[src/rtl/rs_dispatch_pkg.sv]
// Shared constants and types for the ALU reservation-station dispatch path.
package rs_dispatch_pkg;

    localparam int RS_SIZE = 16;
    localparam int RS_BIT  = 4;
    localparam int ROB_BIT = 4;

    // Credit counter is one bit wider than the RS index so it can hold RS_SIZE.
    localparam logic [RS_BIT:0] CREDIT_MAX = (RS_BIT + 1)'(RS_SIZE);
    localparam logic [RS_BIT:0] CREDIT_ONE = (RS_BIT + 1)'(1);

    // ALU-class op_type encodings, shared with decoder, RS and ALU.
    localparam logic [6:0] OPT_ALU_R = 7'b0110011;
    localparam logic [6:0] OPT_ALU_I = 7'b0010011;
    localparam logic [6:0] OPT_LUI   = 7'b0110111;
    localparam logic [6:0] OPT_AUIPC = 7'b0010111;

    // One issue-bus transaction held in the output register.
    typedef struct packed {
        logic               valid;
        logic [6:0]         op_type;
        logic [2:0]         op;
        logic [31:0]        reg1_v;
        logic [31:0]        reg2_v;
        logic               has_dep1;
        logic               has_dep2;
        logic [ROB_BIT-1:0] rob_entry1;
        logic [ROB_BIT-1:0] rob_entry2;
        logic [ROB_BIT-1:0] rd_rob;
        logic [31:0]        inst;
        logic [31:0]        inst_addr;
    } issue_t;

    // A CDB broadcast carries the value of the given tag.
    function automatic logic cdb_hit(input logic rdy, input logic [ROB_BIT-1:0] ent,
                                     input logic [ROB_BIT-1:0] tag);
        return rdy && (ent == tag);
    endfunction

endpackage

[src/rtl/rs_dispatch_opres.sv]
// Single-operand resolver: turns a RAT entry plus regfile, ROB query and
// two CDB sources into either a ready value or a pending ROB tag.
module rs_dispatch_opres
    import rs_dispatch_pkg::*;
(
    input  logic               use_i,
    input  logic [31:0]        alt_value_i,
    input  logic               rat_busy_i,
    input  logic [ROB_BIT-1:0] rat_tag_i,
    input  logic [31:0]        rf_data_i,
    input  logic               rob_ready_i,
    input  logic [31:0]        rob_value_i,
    input  logic               alu_ready_i,
    input  logic [ROB_BIT-1:0] alu_entry_i,
    input  logic [31:0]        alu_value_i,
    input  logic               lsb_ready_i,
    input  logic [ROB_BIT-1:0] lsb_entry_i,
    input  logic [31:0]        lsb_value_i,
    output logic [31:0]        value_o,
    output logic               dep_o,
    output logic [ROB_BIT-1:0] tag_o
);

    // Priority: unused operand, idle RAT, ALU CDB, LSB CDB, ROB query, else wait on tag.
    always_comb begin
        value_o = alt_value_i;
        dep_o   = 1'b0;
        tag_o   = '0;
        if (use_i) begin
            if (!rat_busy_i) begin
                value_o = rf_data_i;
            end else if (cdb_hit(alu_ready_i, alu_entry_i, rat_tag_i)) begin
                value_o = alu_value_i;
            end else if (cdb_hit(lsb_ready_i, lsb_entry_i, rat_tag_i)) begin
                value_o = lsb_value_i;
            end else if (rob_ready_i) begin
                value_o = rob_value_i;
            end else begin
                value_o = '0;
                dep_o   = 1'b1;
                tag_o   = rat_tag_i;
            end
        end
    end

endmodule

[src/rtl/rs_dispatch.sv]
// Issue-side producer for the ALU reservation station: renames rd to the ROB
// tail, resolves sources, and drives the RS issue bus from a one-deep register.
// Handshake: the decoder instruction is taken on a cycle where dec_valid_in and
// dec_ready_out are both high; dec_ready_out never depends on dec_valid_in.
module rs_dispatch
    import rs_dispatch_pkg::*;
(
    input  logic               clk_in,
    input  logic               rst_n_in,
    input  logic               rdy_in,
    input  logic               rob_clear_up,
    input  logic               dec_valid_in,
    output logic               dec_ready_out,
    input  logic [6:0]         dec_op_type_in,
    input  logic [2:0]         dec_op_in,
    input  logic [4:0]         dec_rs1_in,
    input  logic [4:0]         dec_rs2_in,
    input  logic [4:0]         dec_rd_in,
    input  logic               dec_use_rs1_in,
    input  logic               dec_use_rs2_in,
    input  logic [31:0]        dec_imm_in,
    input  logic [31:0]        dec_inst_in,
    input  logic [31:0]        dec_inst_addr_in,
    output logic [4:0]         rf_raddr1_out,
    output logic [4:0]         rf_raddr2_out,
    input  logic [31:0]        rf_rdata1_in,
    input  logic [31:0]        rf_rdata2_in,
    input  logic               rob_full_in,
    input  logic [ROB_BIT-1:0] rob_tail_in,
    output logic               rob_alloc_out,
    output logic [ROB_BIT-1:0] rob_q1_entry_out,
    output logic [ROB_BIT-1:0] rob_q2_entry_out,
    input  logic               rob_q1_ready_in,
    input  logic               rob_q2_ready_in,
    input  logic [31:0]        rob_q1_value_in,
    input  logic [31:0]        rob_q2_value_in,
    input  logic               rob_commit_valid_in,
    input  logic [4:0]         rob_commit_rd_in,
    input  logic [ROB_BIT-1:0] rob_commit_entry_in,
    input  logic               alu_ready_in,
    input  logic               lsb_ready_in,
    input  logic [ROB_BIT-1:0] alu_rob_entry_in,
    input  logic [ROB_BIT-1:0] lsb_rob_entry_in,
    input  logic [31:0]        alu_value_in,
    input  logic [31:0]        lsb_value_in,
    input  logic               rs_release_in,
    output logic               issue_signal_out,
    output logic [6:0]         op_type_out,
    output logic [2:0]         op_out,
    output logic [31:0]        reg1_v_out,
    output logic [31:0]        reg2_v_out,
    output logic               has_dep1_out,
    output logic               has_dep2_out,
    output logic [ROB_BIT-1:0] rob_entry1_out,
    output logic [ROB_BIT-1:0] rob_entry2_out,
    output logic [ROB_BIT-1:0] rd_rob_out,
    output logic [31:0]        inst_out,
    output logic [31:0]        inst_addr_out
);

    logic [31:0]               rat_busy_q, rat_busy_d;
    logic [31:0][ROB_BIT-1:0]  rat_tag_q, rat_tag_d;
    logic [RS_BIT:0]           credits_q, credits_d;
    issue_t                    out_q, out_d, out_view;

    logic                      accept;
    logic [31:0]               res1_value, res2_value;
    logic                      res1_dep, res2_dep;
    logic [ROB_BIT-1:0]        res1_tag, res2_tag;

    assign dec_ready_out    = rdy_in && !rob_clear_up && !rob_full_in && (credits_q != '0);
    assign accept           = dec_valid_in && dec_ready_out;
    assign rob_alloc_out    = accept;
    assign rf_raddr1_out    = dec_rs1_in;
    assign rf_raddr2_out    = dec_rs2_in;
    assign rob_q1_entry_out = rat_tag_q[dec_rs1_in];
    assign rob_q2_entry_out = rat_tag_q[dec_rs2_in];

    rs_dispatch_opres u_res1 (
        .use_i       (dec_use_rs1_in),
        .alt_value_i (32'd0),
        .rat_busy_i  (rat_busy_q[dec_rs1_in]),
        .rat_tag_i   (rat_tag_q[dec_rs1_in]),
        .rf_data_i   (rf_rdata1_in),
        .rob_ready_i (rob_q1_ready_in),
        .rob_value_i (rob_q1_value_in),
        .alu_ready_i (alu_ready_in),
        .alu_entry_i (alu_rob_entry_in),
        .alu_value_i (alu_value_in),
        .lsb_ready_i (lsb_ready_in),
        .lsb_entry_i (lsb_rob_entry_in),
        .lsb_value_i (lsb_value_in),
        .value_o     (res1_value),
        .dep_o       (res1_dep),
        .tag_o       (res1_tag)
    );

    rs_dispatch_opres u_res2 (
        .use_i       (dec_use_rs2_in),
        .alt_value_i (dec_imm_in),
        .rat_busy_i  (rat_busy_q[dec_rs2_in]),
        .rat_tag_i   (rat_tag_q[dec_rs2_in]),
        .rf_data_i   (rf_rdata2_in),
        .rob_ready_i (rob_q2_ready_in),
        .rob_value_i (rob_q2_value_in),
        .alu_ready_i (alu_ready_in),
        .alu_entry_i (alu_rob_entry_in),
        .alu_value_i (alu_value_in),
        .lsb_ready_i (lsb_ready_in),
        .lsb_entry_i (lsb_rob_entry_in),
        .lsb_value_i (lsb_value_in),
        .value_o     (res2_value),
        .dep_o       (res2_dep),
        .tag_o       (res2_tag)
    );

    // Patch a pending issue with a CDB broadcast, since the RS only snoops its own busy entries.
    always_comb begin
        out_view = out_q;
        if (out_q.valid && out_q.has_dep1) begin
            if (cdb_hit(alu_ready_in, alu_rob_entry_in, out_q.rob_entry1)) begin
                out_view.reg1_v   = alu_value_in;
                out_view.has_dep1 = 1'b0;
            end else if (cdb_hit(lsb_ready_in, lsb_rob_entry_in, out_q.rob_entry1)) begin
                out_view.reg1_v   = lsb_value_in;
                out_view.has_dep1 = 1'b0;
            end
        end
        if (out_q.valid && out_q.has_dep2) begin
            if (cdb_hit(alu_ready_in, alu_rob_entry_in, out_q.rob_entry2)) begin
                out_view.reg2_v   = alu_value_in;
                out_view.has_dep2 = 1'b0;
            end else if (cdb_hit(lsb_ready_in, lsb_rob_entry_in, out_q.rob_entry2)) begin
                out_view.reg2_v   = lsb_value_in;
                out_view.has_dep2 = 1'b0;
            end
        end
    end

    // Output register next state: patched hold when frozen, load on accept, else drop valid.
    always_comb begin
        out_d = out_view;
        if (rdy_in) begin
            out_d.valid = 1'b0;
            if (accept) begin
                out_d.valid      = 1'b1;
                out_d.op_type    = dec_op_type_in;
                out_d.op         = dec_op_in;
                out_d.reg1_v     = res1_value;
                out_d.reg2_v     = res2_value;
                out_d.has_dep1   = res1_dep;
                out_d.has_dep2   = res2_dep;
                out_d.rob_entry1 = res1_tag;
                out_d.rob_entry2 = res2_tag;
                out_d.rd_rob     = rob_tail_in;
                out_d.inst       = dec_inst_in;
                out_d.inst_addr  = dec_inst_addr_in;
            end
        end
    end

    // RAT next state: flush clears all; commit clears matching tag; rename wins over commit.
    always_comb begin
        rat_busy_d = rat_busy_q;
        rat_tag_d  = rat_tag_q;
        if (rdy_in) begin
            if (rob_clear_up) begin
                rat_busy_d = '0;
            end else begin
                if (rob_commit_valid_in && rat_busy_q[rob_commit_rd_in] &&
                    (rat_tag_q[rob_commit_rd_in] == rob_commit_entry_in)) begin
                    rat_busy_d[rob_commit_rd_in] = 1'b0;
                end
                if (accept && (dec_rd_in != 5'd0)) begin
                    rat_busy_d[dec_rd_in] = 1'b1;
                    rat_tag_d[dec_rd_in]  = rob_tail_in;
                end
            end
        end
    end

    // Credit counter: take one per accept, return one per release, saturate at RS_SIZE.
    always_comb begin
        credits_d = credits_q;
        if (rdy_in) begin
            if (rob_clear_up) begin
                credits_d = CREDIT_MAX;
            end else if (accept && !rs_release_in) begin
                credits_d = credits_q - CREDIT_ONE;
            end else if (!accept && rs_release_in && (credits_q < CREDIT_MAX)) begin
                credits_d = credits_q + CREDIT_ONE;
            end
        end
    end

    // State registers with synchronous active-low reset.
    always_ff @(posedge clk_in) begin
        if (!rst_n_in) begin
            rat_busy_q <= '0;
            rat_tag_q  <= '0;
            credits_q  <= CREDIT_MAX;
            out_q      <= '0;
        end else begin
            rat_busy_q <= rat_busy_d;
            rat_tag_q  <= rat_tag_d;
            credits_q  <= credits_d;
            out_q      <= out_d;
        end
    end

    assign issue_signal_out = out_view.valid;
    assign op_type_out      = out_view.op_type;
    assign op_out           = out_view.op;
    assign reg1_v_out       = out_view.reg1_v;
    assign reg2_v_out       = out_view.reg2_v;
    assign has_dep1_out     = out_view.has_dep1;
    assign has_dep2_out     = out_view.has_dep2;
    assign rob_entry1_out   = out_view.rob_entry1;
    assign rob_entry2_out   = out_view.rob_entry2;
    assign rd_rob_out       = out_view.rd_rob;
    assign inst_out         = out_view.inst;
    assign inst_addr_out    = out_view.inst_addr;

endmodule

[config.mk]
export PLATFORM = ihp-sg13g2
export DESIGN_NAME = rs_dispatch
export DESIGN_NICKNAME = d
export VERILOG_FILES = /design/src/rtl/rs_dispatch_pkg.sv /design/src/rtl/rs_dispatch_opres.sv /design/src/rtl/rs_dispatch.sv
export SDC_FILE = /design/constraint.sdc
export NUM_CORES = 1
export LEC_CHECK = 0
export ABC_AREA = 1
export BUFFER_PORTS_ARGS = -buffer_cell sg13g2_buf_2
export CAP_MARGIN = 20
export CORE_ASPECT_RATIO = 0.8
export CORE_MARGIN = 20
export CORE_UTILIZATION = 55
export CTS_CLUSTER_SIZE = 4
export DETAILED_ROUTE_END_ITERATION = 16
export GPL_ROUTABILITY_DRIVEN = 0
export PLACE_DENSITY = 0.79
export SKIP_LAST_GASP = 1
export SYNTH_ARGS = -nofsm -noshare
export SYNTH_HDL_FRONTEND = slang
export SYNTH_HIERARCHICAL = 1
export SYNTH_SLANG_ARGS = --single-unit
[constraint.sdc]
create_clock -name clk_in -period 3.9 [get_ports clk_in]
set_input_delay 0.195 -clock clk_in [delete_from_list [all_inputs] [get_ports clk_in]]
set_output_delay 0.195 -clock clk_in [all_outputs]
set_load 0.1 [all_outputs]
==> out/results.ini, run 1 <==
[critical_path]
slowest_stage=o21ai_1
required_ps=4100
crit_type=in -> reg
slowest_delay_ps=430
path_buf_inv=10
crit_family=buffers and inverters
crit_path_end_kind=register
crit_top_cell=buf_1
cp_cell_sequence=buf_2 > buf_1 > buf_1 > buf_1 > buf_1 > buf_1 > a21oi_1 > o21ai_1 > a21oi_1 > nand3b_1 > and2_1 > o21ai_1 > inv_1 > buf_1 > buf_2 > buf_1 > a21oi_1 > a21oi_1 > o21ai_1 > a21oi_1
crit_arrival_ps=3310
startpoint_type=input port
crit_fanout=8

[synth]
syn_area_per_cell_sq_um=11.9
ys_ff_latch=314
yosysSeqAreaShare_pct=32.8
syn-cell-area_sq_um=46900
synth_cells=3953
ys_types=37
ys_warn_count=5

[final_layout]
syn_to_final_growth_pct=23.7
mostFrequentLayoutCell=a21oi_1
fin_util_pct=69.2
final_cell_mix=596 x a21oi_1, 589 x o21ai_1, 531 x buf_2
final_nets=5299
final_area_sq_um=58000
multi_input_area_sq_um=23800
n_fill_cell=4275
diodes=0
layout.area.seq_sq_um=15400
drive_gt1_share_pct=18.9

[sta]
worst_pin_slew_ps=567
drv_fanout=1
finClkSkew_ps=13.3
slew_viol_final=0
clock.fmax_mhz=321
hold_viol=0
maxSlewHeadroom_pct=77.4
rsz0062_at_grt=no
final.setup.tns_ps=0
layout_min_cycle_time_ps=3120
finalSetupViolations=0
min_period_over_period_pct=79.9

[floorplanning]
nWellTaps=0
fp-row-count=68
coreArea_sq_um=83800
die_w_microns=366
io_pins=521
initial_core_util_pct=55.9
fp.dieH_microns=301
die_area_sq_um=110000

[power_and_ir_drop]
irDropWorstVdd_mv=19.9
leakage_nw=1990
power.density_nw_per_um2=187

[placed_design]
port-buffer-count=520
dp_hpwl_mm=116
dpl_cell_area_sq_um=52500

[global_routing]
grt_pass1_vias=28400
grt_first_pass_wirelength_mm=214
overflow=0
antenna_found_initial=0
grt_start_max_net_pins=17
grt_use_total_pct=16.8

[clock_tree]
clkLatencyLatePin_ps=330
cts_root_buf=buf_16
clk_pin_slew_worst_paths_ps=20
clock_path_buffers=3
ctsHtreeMaxLevel=4
tritoncts=built
cts_buffers=96
post-cts-setup-buffers=0
cts_sinks=314

[run]
drv_cap=0

[outcome]
violations=max-fanout violations
status=finished with violations

[detailed_routing]
vias=31100
dr.pass1.iters=5
wirelength_mm=149
drtAntennaViolNets=0
wl_per_cell_microns=30.2
drc_errors=0
avgViaCountPerCell=6.29
drt_iter0_markers=3057

[min_path]
min_path_type=in -> reg

cell usage after synthesis, drive strengths merged:
cell	number	area (sq um)
nor3	94	1060
a21o	4	50.8
nand4	5	54.4
xor2	5	72.6
inv	529	2980
tielo	1	7.26
tiehi	1	7.26
nor4	2	43.5
dfrbpq	314	15400
a221oi	8	116
and2	10	90.7
a22oi	17	184
nor2b	5	56.2
xnor2	9	131
o21ai	589	5340
nor2	285	2330
nand3	250	2270
buf	448	4660
mux2	2	36.3
nand2b	71	655
a21oi	634	5960
nand2	662	5280
and3	1	12.7
nand3b	7	88.9
worst paths after layout:
check | start | end | slack (ps) | depth (start not counted)
max | dec_rs2_in[2] | out_q[105]$_SDFF_PN0_ | 780 | 20
max reg2reg | rat_tag_q[60]$_SDFFE_PN0P_ | out_q[105]$_SDFF_PN0_ | 1170 | 18
min reg2reg | credits_q[0]$_SDFFE_PN0P_ | credits_q[0]$_SDFFE_PN0P_ | 280 | 1
min | dec_op_type_in[6] | op_type_out[6]$_SDFFE_PN0P_ | 60 | 3
state kept, by name, summed over array words and instances, names as in the netlist:
| signal | flops |
|---|---|
| credits_q | 5 |
| op_type_out | 7 |
| inst_addr_out | 32 |
| inst_out | 32 |
| rob_entry2_out | 4 |
| rob_entry1_out | 4 |
| issue_signal_out | 1 |
| rat_tag_q | 124 |
| rd_rob_out | 4 |
| out_q | 66 |
| op_out | 3 |
| rat_busy_q | 32 |
logic make-up (layout without fill, tap and decap cells):
group	after synthesis	in the layout	synth area share, %
AO/OA/AOI/OAI	1252	1252	24.9
XOR/XNOR	14	14	0.434
buffers and inverters	977	1631	16.3
flip-flops	314	314	32.8
multiplexers	2	2	0.0774
other	2	346	0.0310
AND/OR/NAND/NOR	1392	1392	25.5
where the power goes:
group / internal, mW / switching [mW]
logic: 0.394 / 0.975
registers: 4.44 / 0.0202
clock network: 3.60 / 1.40
worst register-to-register path, stage delays in order, from the launching register on:
cell	delay (ps)
dfrbpq_1	160
inv_1	100
o21ai_1	120
a21oi_1	50
o21ai_1	120
nand3_1	90
and2_1	100
a21oi_1	310
xnor2_1	190
nand3_1	350
buf_2	240
buf_1	220
nor3_2	110
nand2_1	70
nand3_1	60
nand2_1	60
a21oi_1	90
o21ai_1	80
a21oi_1	80
timing repair:
action                    4_1_cts  5_1_grt
resized for setup               0        0
hold buffers                   65        2
hold endpoints to repair       65        2
through the flow:
step / hold WS, ps / power [mW] / instances / setup WS [ps]
floorplan: 262 / 5.38 / 4297 / 1060
global placement: 277 / 5.74 / 4786 / 672
global route: 4.35 / 11.1 / 4951 / 554
CTS: 0.814 / 10.7 / 4949 / 929
finish: 59.7 / 10.8 / 4951 / 784
detailed placement: 281 / 5.75 / 4786 / 599
area by class of cell:
| type | count | area share [%] |
|---|---|---|
| Clock inverter | 1 | 0.0125 |
| Sequential cell | 314 | 26.5 |
| Inverter | 529 | 5.14 |
| Tie cell | 346 | 4.33 |
| Multi-Input combinational cell | 2660 | 41.1 |
| Timing Repair Buffer | 1004 | 15.3 |
| Clock buffer | 97 | 7.59 |
per-layer routing:
metal	part of all wire, %	global-route usage (%)	routed length, microns	vias to the layer above
Metal1	-	-	-	14600
Metal2	44	40.1	66400	14200
Metal3	43	26.8	64600	2258
Metal4	12	1.72	17400	103
Metal5	0.75	0.214	1120	-
No activity file was read; power rests on OpenSTA's default activity.
==> run 2, diff against run 1 <==
==> constraint.sdc (replaced) <==
create_clock -name clk_in -period 3.17 [get_ports clk_in]
set_input_delay 0.1585 -clock clk_in [delete_from_list [all_inputs] [get_ports clk_in]]
set_output_delay 0.1585 -clock clk_in [all_outputs]
set_load 0.1 [all_outputs]
==> run 2 against run 1 <==
Effect of this change: the run still ends with max-fanout violations unresolved; critical path depth is 2 lower; combinational power grew 25%; non-clock buffer count rose by 40; clock-buffer cell count unchanged; first-iteration DRC count increased by 4.6%; die area unchanged; flip-flop and latch count stayed put; largest cell class unchanged.
==> out/results.ini, run 2 (synthesis results as in run 1) <==
[outcome]
status=finished with violations
violations=max-fanout violations

[final_layout]
layout.area.seq_sq_um=15400
regMostFlops=rat_tag_q
multi_input_area_sq_um=23800
final_cells=4991
final_cell_mix=596 x a21oi_1, 589 x o21ai_1, 538 x buf_2
fin_util_pct=69.7
syn_to_final_growth_pct=24.5
diodes=0
n_fill_cell=4302
drive_gt1_share_pct=18.9
largest_reg_flops=124
final_area_sq_um=58400
mostFrequentLayoutCell=a21oi_1
final_nets=5339
reg.largest.list=rat_tag_q x124, out_q x66

[floorplanning]
die_w_microns=366
fp-row-count=68
nWellTaps=0
initial_core_util_pct=55.9
fp.dieH_microns=301
die_area_sq_um=110000
coreArea_sq_um=83800
io_pins=521

[sta]
hold_viol=0
worst_pin_slew_ps=631
holdWs_ps=63.5
drv_fanout=1
slew_viol_final=0
maxSlewHeadroom_pct=74.8
final.setup.tns_ps=0
min_period_over_period_pct=84.9
layout_min_cycle_time_ps=2690
rsz0062_at_grt=no
layout_setup_ws_ps=478
finClkSkew_ps=12.7
clock.fmax_mhz=371
finalSetupViolations=0

[clock_tree]
clock_path_buffers=3
postCtsHoldBufs=73
post-cts-setup-buffers=0
tritoncts=built
clk_pin_slew_worst_paths_ps=20
post_cts_resize_count=0
ctsHtreeMaxLevel=4
cts_root_buf=buf_16
cts_buffers=96
clkLatencyLatePin_ps=330
cts_sinks=314

[critical_path]
slowest_stage=o21ai_1
required_ps=3360
rrSetupSlack_ps=590
cp_cell_sequence=buf_2 > buf_1 > buf_1 > buf_1 > buf_1 > a21oi_1 > o21ai_1 > a21oi_1 > nand3b_1 > and2_1 > o21ai_1 > buf_1 > buf_1 > buf_1 > nand2_1 > a21oi_1 > o21ai_1 > a21oi_1
crit_arrival_ps=2890
startpoint_type=input port
rr_worst_depth=19
slowest_delay_ps=310
reg2reg_to=out_q[101]$_SDFF_PN0_
crit_top_cell=buf_1
crit_type=in -> reg
rr_startpoint=rat_tag_q[61]$_SDFFE_PN0P_
crit_path_end_kind=register
crit_fanout=8

[detailed_routing]
drtAntennaViolNets=0
avgViaCountPerCell=6.22
drt_iter0_markers=3197
vias=31100
drc_errors=0
dr.pass1.iters=5
wirelength_mm=150
wl_per_cell_microns=30.0

[global_routing]
grt_pass1_vias=28800
antenna_found_initial=0
grt_first_pass_wirelength_mm=215
grt_use_total_pct=16.9
overflow=0
grt_start_max_net_pins=17

[run]
drv_cap=0

[power_and_ir_drop]
power.density_nw_per_um2=229
finalPower_mw=13.4
leakage_nw=1960
irDropWorstVdd_mv=8.55

[min_path]
holdPathEnd=inst_out[17]$_SDFFE_PN0P_
hold_start=dec_inst_in[17]
hold_depth=3
min_path_type=in -> reg

[placed_design]
dp_hpwl_mm=116
preCtsSetupSlack_ps=289
placedCellCount=4820
port-buffer-count=520
dpl_cell_area_sq_um=52800

run 2: cell type report:
cell class | count | share of cell area [%]
Inverter | 529 | 5.10
Clock buffer | 97 | 7.54
Tie cell | 346 | 4.30
Multi-Input combinational cell | 2660 | 40.8
Clock inverter | 1 | 0.0124
Timing Repair Buffer | 1044 | 15.8
Sequential cell | 314 | 26.4
run 2: worst max path at each step:
stage                        from                              to  cells past startpoint
floorplan           dec_rs2_in[0]  rob_entry2_out[3]$_SDFFE_PN0P_                     20
global placement    dec_rs2_in[2]           out_q[105]$_SDFF_PN0_                     18
detailed placement  dec_rs2_in[2]           out_q[105]$_SDFF_PN0_                     18
CTS                 dec_rs2_in[2]           out_q[105]$_SDFF_PN0_                     18
global route        dec_rs2_in[2]           out_q[105]$_SDFF_PN0_                     18
finish              dec_rs2_in[2]           out_q[105]$_SDFF_PN0_                     18
run 2: power by group:
part | switching (mW) | internal, mW | total [mW]
logic | 1.20 | 0.502 | 1.71
registers | 0.0253 | 5.46 | 5.49
clock network | 1.74 | 4.43 | 6.17
total | 2.97 | 10.4 | 13.4
run 2: worst max-delay path, delay by kind of cell:
family          cells  cell delay [ps]
buf+inv             8             1540
compound gates      7              860
simple gates        3              320
run 2: metal layers:
layer	track usage, %	share of wire (%)	vias to the layer above	wire, microns
Metal1	-	-	14700	-
Metal2	40.5	45	14200	67800
Metal3	27.1	43	2030	65000
Metal4	1.17	11	113	15700
Metal5	0.311	0.98	-	1470
